===== src/rtl/uart_tx_fifo.sv =====
// Byte FIFO with a drain FSM that feeds UartTx one start pulse at a time,
// honouring tx_busy and yielding the UART while tx_inhibit is high.
module uart_tx_fifo #(
   parameter int unsigned DEPTH_LOG2 = 4,
   parameter int unsigned BUSY_WAIT  = 4
) (
   input  logic                  clock,
   input  logic                  reset,
   input  logic                  wr_en,
   input  logic [7:0]            wr_data,
   output logic                  full,
   output logic                  empty,
   output logic [DEPTH_LOG2:0]   count,
   output logic                  overflow,
   input  logic                  tx_inhibit,
   input  logic                  tx_busy,
   output logic                  tx_start,
   output logic [7:0]            sdata
);

   localparam int unsigned DEPTH  = 1 << DEPTH_LOG2;
   localparam int unsigned CNT_W  = DEPTH_LOG2 + 1;
   localparam int unsigned WAIT_W = $clog2(BUSY_WAIT + 1);

   typedef enum logic [1:0] {
      ST_IDLE,
      ST_START,
      ST_WAIT_BUSY,
      ST_WAIT_DONE
   } state_t;

   state_t                state_q;
   state_t                state_nxt;
   logic [7:0]            mem [DEPTH];
   logic [DEPTH_LOG2-1:0] wr_ptr_q;
   logic [DEPTH_LOG2-1:0] rd_ptr_q;
   logic [WAIT_W-1:0]     wait_cnt_q;
   logic [WAIT_W-1:0]     wait_cnt_nxt;
   logic [CNT_W-1:0]      count_nxt;
   logic                  can_pop_c;
   logic                  wait_last_c;
   logic                  pop_c;
   logic                  push_c;
   logic                  drop_c;

   // A new byte may leave only when queued data exists and the UART is free and ours
   assign can_pop_c   = !empty && !tx_inhibit && !tx_busy;
   assign wait_last_c = (wait_cnt_q == WAIT_W'(BUSY_WAIT - 1));

   // A push on a full FIFO is still accepted when a pop frees a slot on the same edge
   assign push_c = wr_en && (!full || pop_c);
   assign drop_c = wr_en && full && !pop_c;

   // Drain FSM state register
   always_ff @(posedge clock or posedge reset) begin
      if (reset) state_q <= ST_IDLE;
      else       state_q <= state_nxt;
   end

   // Drain FSM next-state logic; tx_inhibit only matters before a byte is launched
   always_comb begin
      state_nxt = state_q;
      case (state_q)
         ST_IDLE:      if (can_pop_c) state_nxt = ST_START;
         ST_START:     state_nxt = ST_WAIT_BUSY;
         ST_WAIT_BUSY: begin
            if (tx_busy)          state_nxt = ST_WAIT_DONE;
            else if (wait_last_c) state_nxt = ST_IDLE;
         end
         ST_WAIT_DONE: if (!tx_busy) state_nxt = ST_IDLE;
         default:      state_nxt = ST_IDLE;
      endcase
   end

   // Drain FSM outputs: pop strobe and busy-wait timeout counter
   always_comb begin
      pop_c        = 1'b0;
      wait_cnt_nxt = wait_cnt_q;
      case (state_q)
         ST_IDLE:      pop_c = can_pop_c;
         ST_START:     wait_cnt_nxt = '0;
         ST_WAIT_BUSY: if (!tx_busy) wait_cnt_nxt = wait_cnt_q + WAIT_W'(1);
         default:      ;
      endcase
   end

   // Occupancy moves only when exactly one of push/pop happens
   always_comb begin
      count_nxt = count;
      case ({push_c, pop_c})
         2'b10:   count_nxt = count + CNT_W'(1);
         2'b01:   count_nxt = count - CNT_W'(1);
         default: ;
      endcase
   end

   // FIFO storage; contents need no reset
   always_ff @(posedge clock) begin
      if (push_c) mem[wr_ptr_q] <= wr_data;
   end

   // Pointers, flags, registered start pulse and output byte
   always_ff @(posedge clock or posedge reset) begin
      if (reset) begin
         wr_ptr_q   <= '0;
         rd_ptr_q   <= '0;
         count      <= '0;
         full       <= 1'b0;
         empty      <= 1'b1;
         overflow   <= 1'b0;
         tx_start   <= 1'b0;
         sdata      <= 8'h00;
         wait_cnt_q <= '0;
      end else begin
         if (push_c) wr_ptr_q <= wr_ptr_q + DEPTH_LOG2'(1);
         if (pop_c) begin
            rd_ptr_q <= rd_ptr_q + DEPTH_LOG2'(1);
            sdata    <= mem[rd_ptr_q];
         end
         if (drop_c) overflow <= 1'b1;
         count      <= count_nxt;
         full       <= (count_nxt == CNT_W'(DEPTH));
         empty      <= (count_nxt == '0);
         tx_start   <= pop_c;
         wait_cnt_q <= wait_cnt_nxt;
      end
   end

endmodule

===== config.mk =====
export PLATFORM = asap7
export DESIGN_NAME = uart_tx_fifo
export DESIGN_NICKNAME = d
export VERILOG_FILES = /design/src/rtl/uart_tx_fifo.sv
export SDC_FILE = /design/constraint.sdc
export NUM_CORES = 1
export LEC_CHECK = 0
export BUFFER_PORTS_ARGS = -buffer_cell BUFx2_ASAP7_75t_R
export CAP_MARGIN = 20
export CORE_ASPECT_RATIO = 0.8
export CORE_MARGIN = 1
export CORE_UTILIZATION = 60
export CORNER = WC
export CTS_CLUSTER_SIZE = 40
export DETAILED_ROUTE_END_ITERATION = 7
export GPL_ROUTABILITY_DRIVEN = 0
export HOLD_SLACK_MARGIN = 15.0
export PLACE_DENSITY = 0.91
export SLEW_MARGIN = 10
export SYNTH_ARGS = -nofsm -noshare
export SYNTH_HDL_FRONTEND = slang
export SYNTH_SLANG_ARGS = --single-unit

===== constraint.sdc =====
# times in ps, capacitances in fF
create_clock -name clock -period 1170 [get_ports clock]
set_input_delay 175.5 -clock clock [delete_from_list [all_inputs] [get_ports clock]]
set_output_delay 175.5 -clock clock [all_outputs]
set_load 1 [all_outputs]

===== asap7_excerpts/config.mk =====
# From asap7/config.mk (excerpt)
# The design's config.mk overrides what is set with ?=.
export DONT_USE_CELLS          = *x1p*_ASAP7* *xp*_ASAP7*
export DONT_USE_CELLS          += SDF* ICG*
export IO_PLACER_H             ?= M4
export IO_PLACER_V             ?= M5
export MIN_ROUTING_LAYER       ?= M2
export MIN_CLK_ROUTING_LAYER   ?= M4
export MAX_ROUTING_LAYER       ?= M7

===== asap7_excerpts/tech.lef =====
# From asap7/lef/asap7_tech_1x_201209.lef (excerpt)
LAYER M2
  TYPE ROUTING ;
  DIRECTION HORIZONTAL ;
  WIDTH 0.018 ;
  PITCH 0.045 0.036 ;
END M2
LAYER M3
  TYPE ROUTING ;
  DIRECTION VERTICAL ;
  PITCH 0.036 ;
  WIDTH 0.018 ;
END M3
LAYER M4
  TYPE ROUTING ;
  DIRECTION HORIZONTAL ;
  PITCH 0.048 ;
  WIDTH 0.024 ;
END M4
LAYER M5
  TYPE ROUTING ;
  DIRECTION VERTICAL ;
  PITCH 0.048 ;
  WIDTH 0.024 ;
END M5
LAYER M6
  TYPE ROUTING ;
  DIRECTION HORIZONTAL ;
  PITCH 0.064 ;
  WIDTH 0.032 ;
END M6
LAYER M7
  TYPE ROUTING ;
  DIRECTION VERTICAL ;
  PITCH 0.064 ;
  WIDTH 0.032 ;
  TYPE ROUTING ;
  DIRECTION VERTICAL ;
END M7
# From asap7/lef/asap7sc7p5t_28_R_1x_220121a.lef (excerpt)
SITE asap7sc7p5t
  CLASS CORE ;
  SIZE 0.054 BY 0.270 ;
END asap7sc7p5t

===== asap7_excerpts/setRC.tcl =====
# From asap7/setRC.tcl (excerpt)
# Resistance in kohm and capacitance in fF, per um of wire. Final timing uses extracted values instead.
set_layer_rc -layer M2 -resistance 4.62311E-02 -capacitance 1.84542E-01
set_layer_rc -layer M3 -resistance 3.63251E-02 -capacitance 1.53955E-01
set_layer_rc -layer M4 -resistance 2.03083E-02 -capacitance 1.89434E-01
set_layer_rc -layer M5 -resistance 1.93005E-02 -capacitance 1.71593E-01
set_layer_rc -layer M6 -resistance 1.18619E-02 -capacitance 1.76146E-01
set_layer_rc -layer M7 -resistance 1.25311E-02 -capacitance 1.47030E-01
set_wire_rc -signal -resistance 3.23151E-02 -capacitance 1.73323E-01
set_wire_rc -clock -resistance 5.13971E-02 -capacitance 1.44549E-01

===== asap7_excerpts/cells.lib =====
/* Parts of the Liberty data used for synthesis and timing (excerpt, values as in the source).
   Cells: for some kinds of gate, the type with the most total area after synthesis of the first
   run. Some cells of the worst setup path after synthesis of the first run are included. Some of
   that path's arcs have their delay table, with only the index points near the path's slews and
   loads. Where several tables fit an arc's edges, the slowest sets its delay; tables that set no
   delay on this path are left out. Units and nominal conditions, the same in each file, are given
   once. Other cells, attributes and tables are omitted. */
/* asap7/lib/NLDM/asap7sc7p5t_INVBUF_RVT_SS_nldm_220122.lib.gz */
library (asap7sc7p5t_INVBUF_RVT_SS_nldm_211120) {
  delay_model : table_lookup;
  capacitive_load_unit (1,ff);
  leakage_power_unit : "1pW";
  time_unit : "1ps";
  voltage_unit : "1V";
  nom_temperature : 100;
  nom_voltage : 0.63;
  operating_conditions (PVT_0P63V_100C) {
    process : 1;
    temperature : 100;
    voltage : 0.63;
  }
  lu_table_template (delay_template_7x7_x1) {
    variable_1 : input_net_transition;
    variable_2 : total_output_net_capacitance;
  }
  cell (BUFx6f_ASAP7_75t_R) {
    area : 0.1458;
    pin (Y) {
      direction : output;
      function : "A";
      timing () {
        related_pin : "A";
        timing_sense : positive_unate;
        timing_type : combinational;
        cell_rise (delay_template_7x7_x1) {
          index_1 ("20, 40");
          index_2 ("2.88, 5.76, 11.52");
          values ( \
            "26.0903, 29.8465, 36.5101", \
            "32.6793, 36.4116, 43.1712" \
          );
        }
      }
    }
    pin (A) {
      direction : input;
      capacitance : 1.11924;
    }
  }
  cell (INVx1_ASAP7_75t_R) {
    area : 0.04374;
    pin (Y) {
      direction : output;
      function : "!A";
      timing () {
        related_pin : "A";
        timing_sense : negative_unate;
        timing_type : combinational;
        cell_rise (delay_template_7x7_x1) {
          index_1 ("10, 20, 40, 80");
          index_2 ("0.72, 1.44");
          values ( \
            "11.7055, 16.4251", \
            "15.21, 20.0288", \
            "20.1677, 26.8262", \
            "26.7299, 36.0015" \
          );
        }
      }
    }
    pin (A) {
      direction : input;
      capacitance : 0.578766;
    }
  }
}
/* asap7/lib/NLDM/asap7sc7p5t_OA_RVT_SS_nldm_211120.lib.gz */
library (asap7sc7p5t_OA_RVT_SS_nldm_211120) {
  cell (OA21x2_ASAP7_75t_R) {
    area : 0.10206;
    leakage_power () {
      value : 2495.68;
    }
    pin (Y) {
      direction : output;
      function : "(A1 * B) + (A2 * B)";
    }
    pin (A1) {
      direction : input;
      capacitance : 0.513005;
    }
    pin (A2) {
      direction : input;
      capacitance : 0.542924;
    }
    pin (B) {
      direction : input;
      capacitance : 0.531608;
    }
  }
}
/* asap7/lib/NLDM/asap7sc7p5t_SEQ_RVT_SS_nldm_220123.lib */
library (asap7sc7p5t_SEQ_RVT_SS_nldm_220123) {
  cell (DFFHQNx1_ASAP7_75t_R) {
    area : 0.2916;
    leakage_power () {
      value : 3148.24;
    }
    pin (QN) {
      direction : output;
      function : "IQN";
    }
    pin (CLK) {
      direction : input;
      capacitance : 0.446638;
    }
    pin (D) {
      direction : input;
      capacitance : 0.524726;
    }
    ff (IQN,IQNN) {
      clocked_on : "CLK";
      next_state : "!D";
    }
  }
}
/* asap7/lib/NLDM/asap7sc7p5t_SIMPLE_RVT_SS_nldm_211120.lib.gz */
library (asap7sc7p5t_SIMPLE_RVT_SS_nldm_211120) {
  lu_table_template (delay_template_7x7_x1) {
    variable_1 : input_net_transition;
    variable_2 : total_output_net_capacitance;
  }
  cell (AND5x1_ASAP7_75t_R) {
    area : 0.11664;
    pin (Y) {
      direction : output;
      function : "(A * B * C * D * E)";
      timing () {
        related_pin : "E";
        timing_sense : positive_unate;
        timing_type : combinational;
        cell_rise (delay_template_7x7_x1) {
          index_1 ("20, 40");
          index_2 ("5.76, 11.52");
          values ( \
            "94.8604, 132.645", \
            "98.1136, 135.908" \
          );
        }
      }
    }
    pin (A) {
      direction : input;
      capacitance : 0.481024;
    }
    pin (B) {
      direction : input;
      capacitance : 0.433086;
    }
    pin (C) {
      direction : input;
      capacitance : 0.431762;
    }
    pin (D) {
      direction : input;
      capacitance : 0.431474;
    }
    pin (E) {
      direction : input;
      capacitance : 0.469494;
    }
  }
  cell (FAx1_ASAP7_75t_R) {
    area : 0.20412;
    pin (CON) {
      direction : output;
      function : "(!A * !B) + (!A * !CI) + (!B * !CI)";
      timing () {
        related_pin : "CI";
        timing_sense : negative_unate;
        timing_type : combinational;
        when : "(A * !B)";
        cell_fall (delay_template_7x7_x1) {
          index_1 ("10, 20");
          index_2 ("0.72, 1.44");
          values ( \
            "21.6189, 28.1491", \
            "24.8813, 31.3667" \
          );
        }
      }
    }
    pin (SN) {
      direction : output;
      function : "(A * B * !CI) + (A * !B * CI) + (!A * B * CI) + (!A * !B * !CI)";
    }
    pin (A) {
      direction : input;
      capacitance : 1.68142;
    }
    pin (B) {
      direction : input;
      capacitance : 1.83977;
    }
    pin (CI) {
      direction : input;
      capacitance : 1.3961;
    }
  }
  cell (NAND2x1_ASAP7_75t_R) {
    area : 0.08748;
    leakage_power () {
      value : 1019.9;
    }
    pin (Y) {
      direction : output;
      function : "(!A) + (!B)";
    }
    pin (A) {
      direction : input;
      capacitance : 0.924899;
    }
    pin (B) {
      direction : input;
      capacitance : 0.924444;
    }
  }
  cell (OR5x2_ASAP7_75t_R) {
    area : 0.13122;
    pin (Y) {
      direction : output;
      function : "(A) + (B) + (C) + (D) + (E)";
      timing () {
        related_pin : "E";
        timing_sense : positive_unate;
        timing_type : combinational;
        cell_fall (delay_template_7x7_x1) {
          index_1 ("5, 10");
          index_2 ("2.88, 5.76");
          values ( \
            "94.7351, 107.345", \
            "95.9939, 108.587" \
          );
        }
      }
    }
    pin (A) {
      direction : input;
      capacitance : 0.482378;
    }
    pin (B) {
      direction : input;
      capacitance : 0.432073;
    }
    pin (C) {
      direction : input;
      capacitance : 0.430421;
    }
    pin (D) {
      direction : input;
      capacitance : 0.432765;
    }
    pin (E) {
      direction : input;
      capacitance : 0.470521;
    }
  }
  cell (XNOR2x2_ASAP7_75t_R) {
    area : 0.16038;
    pin (Y) {
      direction : output;
      function : "(A * B) + (!A * !B)";
      timing () {
        related_pin : "B";
        timing_sense : negative_unate;
        timing_type : combinational;
        when : "!A";
        cell_fall (delay_template_7x7_x1) {
          index_1 ("5, 10, 20, 40");
          index_2 ("1.44, 2.88");
          values ( \
            "51.3078, 56.915", \
            "52.9318, 58.5412", \
            "55.9515, 61.5495", \
            "61.3654, 66.9726" \
          );
        }
      }
    }
    pin (A) {
      direction : input;
      capacitance : 0.902191;
    }
    pin (B) {
      direction : input;
      capacitance : 0.858791;
    }
  }
}

# ---- Word-level counts from Yosys, hierarchy flattened
# Memories as Yosys holds them, arrays and structs flattened. A register that Yosys moved wholly into a read port is not among the register bits.
# Cells that the tools add are included.
dict set report classes {
  mux 11
  reduce_logical 16
  eq_ne 11
  n_addsub 5
}
# operator count
set ops {}
lappend ops {{one-hot mux 5 bit (2 select lines)} 1}
lappend ops {{adder 4 x 1 -> 4 bit, second input constant} 2}
lappend ops {{2-to-1 mux 2 bit} 4}
lappend ops {{one-hot mux 2 bit (4 select lines)} 1}
lappend ops {{== test 2 bit, second input constant} 3}
lappend ops {{!= test 2 bit, second input constant} 3}
lappend ops {{one-hot mux 3 bit (2 select lines)} 1}
lappend ops {{adder 5 x 1 -> 5 bit, second input constant} 1}
lappend ops {{== test 5 bit, second input constant} 1}
lappend ops {{logical AND 1 bit} 5}
lappend ops {{zero test 1 bit} 5}
lappend ops {{zero test 5 bit} 1}
lappend ops {{subtractor 5 x 1 -> 5 bit, second input constant} 1}
lappend ops {{== test 2 x 1 -> 1 bit, second input constant} 2}
lappend ops {{adder 3 x 1 -> 3 bit, second input constant} 1}
lappend ops {{== test 3 x 2 -> 1 bit, second input constant} 1}
lappend ops {{2-to-1 mux 1 bit} 3}
lappend ops {{2-to-1 mux 3 bit} 1}
lappend ops {{!= test 3 bit, second input constant} 1}
lappend ops {{AND reduction 3 bit} 1}
lappend ops {{zero test 2 bit} 1}
lappend ops {{AND reduction 2 bit} 1}
lappend ops {{nonzero test 2 bit} 1}
lappend ops {{logical OR 1 bit} 1}
dict set report totals {
  regBits 22
  mem_count 1
  in_bits 13
  ramBits 128
}
# memory depth word_bits read_ports rd_ports_with_merged_regs write_ports line_no
set mem_list {}
lappend mem_list {mem 16 8 1 1 1 34} ;# logic [7:0] mem [DEPTH];

# ---- Longest topological paths before layout
# Gate-level depths: netlist of the first run.
dict set report logic_depth {
  word_depth 9
  mapped_depth 12
  depth_no_buf 11
}

# ---- Worst setup path after synthesis of the first run
# Ideal clock, no wire load.
dict set report synth_path {
  path_type {input port to flip-flop}
  startpoint {in tx_busy}
  endpoint {reg full}
  cell_stages 11
  slack_ps 520.0
  arrival_time_ps 613.8
  path_buffers 1
  cell_sequence {OR5x2 -> INVx2 -> BUFx6f -> AND2x4 -> FAx1 -> INVx1 -> AND5x1 -> AO21x1 -> XNOR2x2 -> INVx1 -> AND4x1}
}
dict set report synth_via {
  elab_chain_cells 8
  elab_cells_between_ends 9
}
# element line_no
set synth_rtl {}
lappend synth_rtl {{start: declaration} 16} ;# input logic tx_busy,
lappend synth_rtl {{zero test 1 bit (*)} n/a}
lappend synth_rtl {{logical AND 1 bit (*)} 47} ;# assign can_pop_c = !empty && !tx_inhibit && !tx_busy;
lappend synth_rtl {{2-to-1 mux 1 bit (*)} 79} ;# case (state_q)
lappend synth_rtl {{logical OR 1 bit} 51} ;# assign push_c = wr_en && (!full || pop_c);
lappend synth_rtl {{logical AND 1 bit} 51}
lappend synth_rtl {{== test 2 x 1 -> 1 bit or == test 2 bit (tied branches)} 90} ;# case ({push_c, pop_c})
lappend synth_rtl {{one-hot mux 5 bit (2 select lines) (*)} 90}
lappend synth_rtl {{named net count_nxt[4]} 39} ;# logic [CNT_W-1:0] count_nxt;
lappend synth_rtl {{== test 5 bit (*)} 122} ;# full <= (count_nxt == CNT_W'(DEPTH));
lappend synth_rtl {{end signal: assignment} 122}
lappend synth_rtl {{end: declaration} 11} ;# output logic full,
# The timed path passes the listed nets; every way through them passes the cells marked *.
# A chain may end at the register's enable or synchronous reset.

# ---- Final worst setup path of the first run
dict set report layout_path {
  startpoint {reg state_q[1]}
  endpoint {reg full}
}
dict set report layout_via {
  elab_chain_cells 7
  elab_cells_between_ends 8
}
# element line_no
set layout_rtl {}
lappend layout_rtl {{start: declaration} 32} ;# state_t state_q;
lappend layout_rtl {{start signal: assignment} 57} ;# else state_q <= state_nxt;
lappend layout_rtl {{zero test 2 bit (*)} 79}
lappend layout_rtl {{2-to-1 mux 1 bit (*)} 79}
lappend layout_rtl {{logical OR 1 bit} 51}
lappend layout_rtl {{logical AND 1 bit} 51}
lappend layout_rtl {{== test 2 x 1 -> 1 bit or == test 2 bit (tied branches)} 90}
lappend layout_rtl {{one-hot mux 5 bit (2 select lines) (*)} 90}
lappend layout_rtl {{named net count_nxt[4]} 39}
lappend layout_rtl {{== test 5 bit (*)} 122}
# Marks and branches as above.

# ---- Cells and area after synthesis of the first run, for the excerpt's cell types
# cell_type count total_area_um2
set synth_cell_usage {}
lappend synth_cell_usage {DFFHQNx1 128 37.325}
lappend synth_cell_usage {OA21x2 147 15.003}
lappend synth_cell_usage {NAND2x1 163 14.259}
lappend synth_cell_usage {INVx1 71 3.106}
lappend synth_cell_usage {BUFx6f 15 2.187}
lappend synth_cell_usage {XNOR2x2 11 1.764}
lappend synth_cell_usage {FAx1 1 0.204}
lappend synth_cell_usage {OR5x2 1 0.131}
lappend synth_cell_usage {AND5x1 1 0.117}
lappend synth_cell_usage {{other types (22)} 299 38.491}
lappend synth_cell_usage {{all cells} 837 112.587}

# ---- Cell delays on the worst setup path before layout of the first run
# Ideal clock, no wire load.
dict set report synth_launch {
  path_type {input port to flip-flop}
  input_arrival_ps 175.5
}
# cell_type pins edges input_transition_ps fanout output_load_fF arc_delay_ps
set synth_path_arcs {}
lappend synth_path_arcs {OR5x2 {E -> Y} {fall -> fall} 0.0 6 4.05 98.6}
lappend synth_path_arcs {INVx2 {A -> Y} {fall -> rise} 47.7 2 1.63 21.2}
lappend synth_path_arcs {BUFx6f {A -> Y} {rise -> rise} 24.9 10 5.53 31.2}
lappend synth_path_arcs {AND2x4 {B -> Y} {rise -> rise} 19.6 3 2.24 30.3}
lappend synth_path_arcs {FAx1 {CI -> CON} {rise -> fall} 16.8 2 1.07 27.0}
lappend synth_path_arcs {INVx1 {A -> Y} {fall -> rise} 46.9 2 0.82 22.3}
lappend synth_path_arcs {AND5x1 {E -> Y} {rise -> rise} 26.0 1 0.53 61.5}
lappend synth_path_arcs {AO21x1 {A2 -> Y} {rise -> rise} 23.5 1 0.86 31.2}
lappend synth_path_arcs {XNOR2x2 {B -> Y} {rise -> fall} 19.7 2 1.08 54.5}
lappend synth_path_arcs {INVx1 {A -> Y} {fall -> rise} 17.1 2 1.04 16.3}
lappend synth_path_arcs {AND4x1 {C -> Y} {rise -> rise} 20.3 1 0.53 44.3}
dict set report synth_path_end {
  arrival_time_ps 613.8
  t_required_ps 1133.8
  slack_ps 520.0
}

==> results of run 1 <==
==> flip-flops by register name (all words and copies together), names as in the netlist <==
register    cells
overflow        1
tx_start        1
count           5
wr_ptr_q        4
sdata           8
mem           128
state_q         2
empty           1
rd_ptr_q        4
wait_cnt_q      3
full            1
==> power by group <==
part           internal (mW)  total [mW]  switching, mW
Combinational          0.172       0.303          0.131
Clock                 0.0811       0.130         0.0493
Sequential             0.240       0.288         0.0473
==> layout make-up <==
| class | instances | area (sq um) | share of cell area, % |
|---|---|---|---|
| multi-input cells | 539 | 52.9 | 45.1 |
| tie cells | 30 | 1.31 | 1.12 |
| flip-flops and latches | 158 | 48.7 | 41.4 |
| repair buffers | 32 | 2.38 | 2.02 |
| inverters | 74 | 3.35 | 2.85 |
| clock buffers | 24 | 5.50 | 4.68 |
| clock inverters | 8 | 0.700 | 0.596 |
| well taps | 90 | 2.62 | 2.23 |
==> synth_stat cells <==
| cell | number |
|---|---|
| AO32x1 | 13 |
| TIEHIx1 | 1 |
| OR3x1 | 25 |
| NAND2x1 | 163 |
| BUFx6f | 15 |
| FAx1 | 1 |
| OR5x2 | 1 |
| OAI21x1 | 18 |
| AND5x1 | 1 |
| INVx1 | 71 |
| NAND2x2 | 6 |
| OR4x2 | 1 |
| BUFx3 | 4 |
| AND2x4 | 2 |
| AO22x1 | 1 |
| DFFASRHQNx1 | 30 |
| AND2x2 | 36 |
| BUFx2 | 37 |
| AND3x1 | 14 |
| AND4x1 | 3 |
| AO21x1 | 48 |
| INVx4 | 1 |
| BUFx12f | 9 |
| OA211x2 | 34 |
| OR5x1 | 1 |
| OR2x2 | 3 |
| OA21x2 | 147 |
| INVx2 | 2 |
| DFFHQNx1 | 128 |
| XNOR2x2 | 11 |
| OR4x1 | 10 |
==> through the flow <==
step	cells	power (mW)	setup slack, ps	area (sq um)
after floorplan	866	0.570	520	114
after global placement	923	0.587	403	111
after detailed placement	923	0.591	394	111
after CTS	955	0.720	456	118
after global routing	955	0.745	431	118
final	955	0.721	447	118
==> cells by family after synthesis <==
family	after synthesis	share of synthesized area, %
AO/OA/AOI/OAI	261	23.9
XOR/XNOR	11	1.57
adder cells (fa/ha/maj)	1	0.181
buffers and inverters	139	9.69
flip-flops	158	43.3
other	1	0.0389
AND/OR/NAND/NOR	266	21.4
==> per-layer routing <==
| layer | share of wire, % | vias to the layer above | routed length (microns) |
|---|---|---|---|
| M7 | 0 | - | 0 |
| M6 | 0 | 0 | 0 |
| M5 | 1.7 | 0 | 33 |
| M4 | 12 | 42 | 225 |
| M3 | 48 | 415 | 928 |
| M2 | 39 | 3866 | 755 |
| M1 | - | 2778 | - |
==> final timing paths <==
kind,endpoint,slack [ps],cells after the start
min in group asynchronous,wait_cnt_q[0],102,2
max in group asynchronous,empty,964,2
hold / removal,state_q[0],95,2
setup reg to reg,full,447,11
hold reg to reg,mem[0][6],97,2
setup / recovery,full,447,11
==> placed cells by master (no fill, tap or decap), drive strengths merged <==
cell type / synthesis / routed
AND3: 14 / 14
BUF: 65 / 56
INV: 74 / 82
OR3: 25 / 25
FA: 1 / 1
DFFASRHQN: 30 / 30
TIEHI: 1 / 30
AND4: 3 / 3
OR5: 2 / 2
OR2: 3 / 3
OA211: 34 / 34
OAI21: 18 / 18
AO32: 13 / 13
AO22: 1 / 1
OA21: 147 / 147
XNOR2: 11 / 11
NAND2: 169 / 169
OR4: 11 / 11
AND5: 1 / 1
DFFHQN: 128 / 128
AND2: 38 / 38
AO21: 48 / 48
==> worst register-to-register path, stage by stage, from the launching register on <==
cell and delay [ps]:
DFFASRHQNx1 127, INVx4 35, OR5x2 122, INVx2 82, AND2x4 55, FAx1 30, INVx1 25, AND5x1 62
AO21x1 32, XNOR2x2 56, INVx1 18, AND4x1 46
==> summary.md, run 1 <==
| Metric | Value |
|---|---|
| Cell area power density | 6140 nW/um^2 |
| Number of global-route vias before repair | 6302 |
| Remaining antenna violation count | 0 |
| Critical Path Slowest Stage Cell | DFFASRHQNx1 |
| Routed vias/inst | 7.44 |
| DR DRC count | 0 |
| Min-delay src | tx_busy |
| Critical Path AT | 815 ps |
| Worst skew pair latency | 126 ps |
| Die area | 247 sq um |
| Layout area overhead | 4.36% |
| Fin util | 63.3% |
| RSZ-0062 raised after global routing | false |
| Mean post-synth cell area | 0.135 sq um |
| Synth area leader | DFFHQNx1 |
| VDD IR max | 2.61 mV |
| Crit Path Class | register to register |
| R2R Path Start | state_q[1] |
| Post-DP HPWL | 1220 microns |
| Synth top area share | 33.2% |
| PortBufs | 29 |
| Synth Instances | 837 |
| Final hold viol count | 0 |
| Post-route minimum period | 723 ps |
| Fin nets | 866 |
| Fraction of layout cells with a size suffix above 1 | 36.0% |
| Worst slew pin tran | 280 ps |
| CTS Buf Count | 17 |
| Die Wd | 17.3 microns |
| GRT Overall Usage | 9.73% |
| Busiest grt layer | M2 |
| M2 Usage GRT | 24.5% |
| FILL cells | 815 |
| IO Pins | 30 |
| Post-Route WL | 1940 microns |
| Core area | 186 sq um |
| Rel. slew slack | 12.6% |
| Initial Util | 60.6% |
| Clk_skew | 8.94 ps |
| Sum of negative setup slack | 0 ps |
| 1st-pass router iterations | 3 |
| M3 Use GR | 18.6% |
| Drt first-iter violations | 174 |
| Status | finished, final reports clean |
| Gr ovfl total | 0 |
| Synthesized flop and latch total | 158 |
| Yosys Warn Count | 1 |
| CTS clk-pin slew, worst paths | 23 ps |
| Setup bufs post-CTS | 0 |
| Sequential share of the synthesized area | 43.3% |
| Critical path endpoint category | register |
| CTS H-tree lvls | 4 |
| Rows | 45 |
| Critical Path RT | 1262 ps |
| Post-Syn Area | 113 sq um |
| Final setup fails | 0 |
| CP Buf/Inv Count | 4 |
| M4 Use GR | 2.54% |
| CP delay by family, top | simple AND/OR/NAND/NOR gates |
| CTS tree | built |
| Critical path, cell by cell | INVx4 > OR5x2 > INVx2 > AND2x4 > FAx1 > INVx1 > AND5x1 > AO21x1 > XNOR2x2 > INVx1 > AND4x1 |
| Slowest stage delay, CP | 127 ps |
| CP Launch Type | register |
| CP max FO | 20 |
| Clk buf depth | 2 |
| F_max | 1.38 GHz |
| Clk sinks | 158 |
| Hold Path Class | primary input to register |
| Cts repair resizes | 0 |
| Leading post-synthesis cells by cell area | DFFHQNx1 33%, OA21x2 13%, NAND2x1 13% |
| # diodes | 0 |
| Via Count | 7101 |
| Crit path top cell by count | INVx1 |
| Number of max-cap violations | 0 |
| CTS hold repair buffers | 0 |
| Chip height | 14.3 microns |
| First-pass GRT wire length | 3140 microns |
| Netlist cell types | 31 |
| Largest net degree at the start of global routing | 85 |
| Pleak | 1270 nW |
| CTS root buf | BUFx4 |
| Crit path from | state_q[1] |
| Hold slack final | 94.7 ps |
| Period utilisation layout | 61.8% |
| DR WL/cell | 2.03 microns |
| Fin. max-slew vios | 0 |
No activity file was read; power rests on OpenSTA's default activity.
==> run 2, diff against run 1 <==
ABC_AREA = 1   (was unset)
PLACE_DENSITY = 0.9   (was 0.91)
clock period = 700 ps   (was 1170 ps; I/O delays follow)
==> run 2 against run 1 <==
Net effect:
- hold slack lost 71 ps
- die area rose by 11%
- routed wire length is 35% higher
- clock power increased by 76%
- total power up 94%
- sequential share of layout area decreased by 5.3 points
- clock skew is 1.7 ps higher
- worst setup slack got worse by 410 ps
- critical path type unchanged
==> summary.md, run 2 <==
| Metric | Value |
|---|---|
| Status | finished, final reports clean |
| Reg2Reg Setup Slack | 33 ps |
| Worst slew pin tran | 240 ps |
| DR DRC count | 0 |
| CP Launch Type | register |
| Gr ovfl total | 0 |
| CTS tree | built |
| Crit path top cell by count | NAND2x2 |
| Period utilisation layout | 95.2% |
| Routed wl M3 | 1290 microns |
| Fin worst setup slack | 33.3 ps |
| RSZ-0062 raised after global routing | false |
| PortBufs | 29 |
| Post-DP HPWL | 1580 microns |
| CP delay by family, top | simple AND/OR/NAND/NOR gates |
| Sum of negative setup slack | 0 ps |
| Cts repair resizes | 0 |
| Post-synth ARST share | 19.0% |
| Fraction of layout cells with a size suffix above 1 | 28.4% |
| Layout area overhead | 6.04% |
| Worst R2R Path Depth | 8 |
| Fin util | 65.6% |
| CP max FO | 33 |
| Seq. cell area | 48.7 sq um |
| Setup bufs post-CTS | 0 |
| Drt first-iter violations | 231 |
| FILL cells | 855 |
| Via Count | 8765 |
| Leading post-synthesis cells by cell area | DFFHQNx1 29%, AO21x1 13%, NAND2x2 13% |
| Synth Instances | 948 |
| DP Cell Count | 1042 |
| WHS Endpoint | overflow |
| WL M4 | 388 microns |
| Core area | 206 sq um |
| Number of global-route vias before repair | 7874 |
| CTS root buf | BUFx4 |
| Rows | 47 |
| Cell area power density | 10400 nW/um^2 |
| Worst skew pair latency | 130 ps |
| Final setup fails | 0 |
| Critical Path AT | 769 ps |
| F_max | 1.50 GHz |
| Hold Path Depth | 2 |
| Die area | 274 sq um |
| CTS hold repair buffers | 7 |
| Routed vias/inst | 8.10 |
| Yosys Warn Count | 1 |
| Non-filler cells, final | 1082 |
| Clk_skew | 10.6 ps |
| Fin. max-slew vios | 0 |
| DR WL/cell | 2.42 microns |
| Number of max-cap violations | 0 |
| IO Pins | 30 |
| Crit path from | state_q[0] |
| Die Wd | 18.3 microns |
| Synth area leader | DFFHQNx1 |
| Comb pwr share | 49.3% |
| Multi-input logic area | 68.2 sq um |
| Critical path endpoint category | register |
| R2R Path Start | state_q[0] |
| M2 WL | 882 microns |
| Clk sinks | 158 |
| Hold slack final | 23.2 ps |
| Clock network power share | 16.3% |
| Synth top cells by count | 191 x AO21x1, 148 x OR3x1, 128 x DFFHQNx1 |
| Initial Util | 61.8% |
| Critical Path Slowest Stage Cell | DFFASRHQNx1 |
| Synth top area share | 29.4% |
| Reg2reg end | mem[9][0] |
| First-pass GRT wire length | 4110 microns |
| CTS H-tree lvls | 4 |
| Critical path, cell by cell | NAND2x2 > NOR2x2 > NAND2x2 > AO21x1 > OR3x2 > INVx3 > AO21x1 > NAND2x2 |
| Switch share | 38.4% |
| Remaining antenna violation count | 0 |
| Post-Syn Area | 127 sq um |
| Register bank with the most flops | mem |
| Mean post-synth cell area | 0.134 sq um |
| NetSw | 0.539 mW |
| CP Buf/Inv Count | 1 |
| Biggest regs | mem (128), sdata (8), count (5) |
| Crit Path Class | register to register |
| Largest net degree at the start of global routing | 34 |
| Pleak | 1390 nW |
| Critical Path RT | 802 ps |
| Most frequent cells in the layout | 191 x AO21x1, 148 x OR3x1, 128 x DFFHQNx1 |
| VDD IR max | 4.87 mV |
| Clk buf depth | 2 |
| Setup WS pre-CTS | 60.5 ps |
| Sequential share of the synthesized area | 38.3% |
| 1st-pass router iterations | 4 |
| Min-delay src | wr_en |
| Netlist cell types | 31 |
| Int Power | 0.862 mW |
| Slowest stage delay, CP | 131 ps |
| Rel. slew slack | 25.0% |
| Chip height | 15.0 microns |
| # diodes | 0 |
| GRT Overall Usage | 11.6% |
| Max reg flops | 128 |
| Dominant synthesized flop cell | DFFHQNx1 |
| Fin nets | 989 |
| Most common cell after layout, fill and taps aside | AO21x1 |
| Hold Path Class | primary input to register |
| Reg power frac | 34.4% |
| Final hold viol count | 0 |
| Post-route minimum period | 667 ps |
| CTS clk-pin slew, worst paths | 25 ps |
| Synthesized flop and latch total | 158 |
| Post-Route WL | 2620 microns |
| CTS Buf Count | 17 |
| Most frequent cell after synthesis | AO21x1 |
-- run 2: cell type report --
| type | count | share of cell area [%] |
|---|---|---|
| Clock buffer | 23 | 4.10 |
| Clock inverter | 9 | 0.984 |
| Inverter | 57 | 1.99 |
| Multi-Input combinational cell | 652 | 50.6 |
| Sequential cell | 158 | 36.1 |
| Tap cell | 94 | 2.03 |
| Tie cell | 30 | 0.973 |
| Timing Repair Buffer | 59 | 3.22 |
-- run 2: kinds of logic (layout without fill, tap and decap cells) --
logic type	count (synthesis)	after routing	share of synthesized area, %
fa+ha+maj	1	1	0.161
simple gates	337	337	28.9
compound gates	302	302	23.1
buf+inv	137	148	8.03
other cells	1	30	0.0344
xor+xnor	12	12	1.51
flops	158	158	38.3
-- run 2: worst max-delay path by stage --
stage | cells past startpoint | end | slack, ps
after floorplan | 12 | empty | 158
after global placement | 8 | mem[9][6] | 65
after detailed placement | 8 | mem[9][0] | 61
after CTS | 8 | mem[9][0] | 47
after global routing | 8 | mem[9][0] | 20
final | 8 | mem[9][0] | 33
-- run 2: per-stage QoR --
step | total power [mW] | area (sq um)
global route | 1.44 | 135
floorplan | 1.11 | 128
global placement | 1.16 | 127
CTS | 1.39 | 135
detailed placement | 1.17 | 127
finish | 1.40 | 135
-- run 2: power by group through the flow --
| stage | Clock (mW) | Sequential, mW | Combinational, mW |
|---|---|---|---|
| floorplan | 0 | 0.474 | 0.631 |
| global placement | 0 | 0.486 | 0.671 |
| detailed placement | 0 | 0.489 | 0.680 |
| CTS | 0.228 | 0.482 | 0.684 |
| global route | 0.235 | 0.489 | 0.718 |
| finish | 0.229 | 0.483 | 0.691 |
-- run 2: per-layer routing --
| metal | global-route usage, % | vias up | share of wire, % |
|---|---|---|---|
| M2 | 27.7 | 4743 | 34 |
| M4 | 3.17 | 69 | 15 |
| M5 | 2.77 | 5 | 2.3 |
| M7 | 0 | - | 0 |
| M1 | - | 3210 | - |
| M3 | 23.2 | 738 | 49 |
| M6 | 0 | 0 | 0.11 |
==> run 3, diff against run 2 <==
CORE_UTILIZATION = 55   (was 60)
PLACE_DENSITY = unset   (was 0.9)
PLACE_DENSITY_LB_ADDON = 0.12   (was unset)
==> run 3 against run 2 <==
Net effect:
- global-route usage down 0.72 points
- hold slack improved by 5.8 ps
- worst setup slack better by 59 ps
- non-clock buffer count is 1 higher
- total power shrank 2.2%
- critical endpoint is now mem[13][3]
- largest cell class unchanged
==> summary.md, run 3 (synthesis gave the netlist of run 2 again) <==
| Metric | Value |
|---|---|
| Register bank with the most flops | mem |
| Switch share | 38.3% |
| CTS Buf Count | 17 |
| Gr ovfl total | 0 |
| Fin. max-slew vios | 0 |
| Critical Path Slowest Stage Cell | DFFASRHQNx1 |
| Critical Path AT | 711 ps |
| Int Power | 0.846 mW |
| Die Wd | 19.0 microns |
| Chip height | 15.6 microns |
| Max reg flops | 128 |
| Rows | 50 |
| DR DRC count | 0 |
| Drt first-iter violations | 146 |
| Cell area power density | 10200 nW/um^2 |
| Clk buf depth | 2 |
| Biggest regs | mem (128), sdata (8), count (5) |
| NetSw | 0.525 mW |
| Setup WS pre-CTS | 103 ps |
| Critical path, cell by cell | NAND2x2 > NOR2x2 > NAND2x2 > AO21x1 > OR3x2 > INVx3 > AO21x1 > NAND2x2 |
| Fraction of layout cells with a size suffix above 1 | 28.7% |
| IO Pins | 30 |
| F_max | 1.65 GHz |
| GRT Overall Usage | 10.9% |
| Number of max-cap violations | 0 |
| CTS root buf | BUFx4 |
| CP max FO | 25 |
| Slowest stage delay, CP | 131 ps |
| DR WL/cell | 2.42 microns |
| Rel. slew slack | 23.2% |
| Crit path top cell by count | NAND2x2 |
| Clk sinks | 158 |
| Via Count | 8444 |
| DP Cell Count | 1048 |
| Reg2Reg Setup Slack | 92 ps |
| Pleak | 1370 nW |
| Remaining antenna violation count | 0 |
| Layout area overhead | 5.31% |
| Most common cell after layout, fill and taps aside | AO21x1 |
| First-pass GRT wire length | 4050 microns |
| CP Buf/Inv Count | 1 |
| Post-route minimum period | 608 ps |
| 1st-pass router iterations | 4 |
| Most frequent cells in the layout | 191 x AO21x1, 148 x OR3x1, 128 x DFFHQNx1 |
| Die area | 296 sq um |
| CTS tree | built |
| Sum of negative setup slack | 0 ps |
| Comb pwr share | 50.3% |
| RSZ-0062 raised after global routing | false |
| Core area | 229 sq um |
| Largest net degree at the start of global routing | 33 |
| Critical path endpoint category | register |
| Number of global-route vias before repair | 7402 |
| Post-DP HPWL | 1620 microns |
| Routed vias/inst | 7.75 |
| PortBufs | 29 |
| CTS clk-pin slew, worst paths | 25 ps |
| CP delay by family, top | simple AND/OR/NAND/NOR gates |
| Initial Util | 55.5% |
| Final hold viol count | 0 |
| Clock network power share | 14.9% |
| Crit Path Class | register to register |
| Hold Path Class | primary input to asynchronous set/reset pin |
| Critical Path RT | 803 ps |
| Fin worst setup slack | 92.2 ps |
| VDD IR max | 3.24 mV |
| Post-Route WL | 2630 microns |
| Reg power frac | 34.8% |
| Final setup fails | 0 |
| Period utilisation layout | 86.8% |
| Cts repair resizes | 0 |
| Worst skew pair latency | 128 ps |
| Fin nets | 990 |
| CTS H-tree lvls | 4 |
| Non-filler cells, final | 1089 |
| Worst slew pin tran | 246 ps |
| Status | finished, final reports clean |
| CP Launch Type | register |
| Clk_skew | 8.67 ps |
| FILL cells | 1242 |
| # diodes | 0 |
## run 3: worst paths after layout
kind | startpoint | to | cells after the start
worst max register to register | state_q[0] | mem[13][3] | 8
worst min-delay path | reset | wait_cnt_q[2] | 2
worst max-delay path | state_q[0] | mem[13][3] | 8
max in group asynchronous | reset | empty | 2
min in group clock | wr_data[0] | mem[15][0] | 3
worst min register to register | mem[10][2] | mem[10][2] | 2
## run 3: metal layers
metal / global-route usage, % / vias to the layer above / wire (microns)
M5: 2.30 / 0 / 49
M4: 2.10 / 52 / 207
M3: 20.7 / 443 / 1240
M6: 0 / 0 / 0
M1: - / 3212 / -
M2: 28.4 / 4737 / 1130
M7: 0 / - / 0
## run 3: cell type report
type / count / area, sq um / area share [%]
Multi-Input combinational cell: 652 / 68.2 / 50.9
Timing Repair Buffer: 60 / 4.45 / 3.32
Tap cell: 100 / 2.92 / 2.18
Clock inverter: 6 / 0.481 / 0.359
Tie cell: 30 / 1.31 / 0.980
Clock buffer: 26 / 5.13 / 3.83
Sequential cell: 158 / 48.7 / 36.4
Inverter: 57 / 2.71 / 2.03
## run 3: through the flow
| step | cell area [sq um] | hold WS, ps | utilization (%) | total power, mW |
|---|---|---|---|---|
| after global routing | 134 | 28.9 | 58.5 | 1.42 |
| after CTS | 134 | 20.2 | 58.5 | 1.37 |
| final | 134 | 29.1 | 58.5 | 1.37 |
| after detailed placement | 128 | 94.1 | 55.7 | 1.17 |
| after floorplan | 128 | 92.1 | - | 1.11 |
| after global placement | 128 | 94.4 | 55.7 | 1.17 |
## run 3: power groups by stage
| stage | clock network [mW] | registers [mW] | logic, mW |
|---|---|---|---|
| 2_1_floorplan | 0 | 0.474 | 0.631 |
| 3_3_place_gp | 0 | 0.485 | 0.681 |
| 3_5_place_dp | 0 | 0.486 | 0.685 |
| 4_1_cts | 0.205 | 0.478 | 0.688 |
| 5_1_grt | 0.213 | 0.485 | 0.720 |
| 6_report | 0.205 | 0.478 | 0.690 |
## run 3: timing repair
action	in CTS	in global routing
setup buffers	0	0
hold endpoints to repair	8	1
hold buffers	8	1
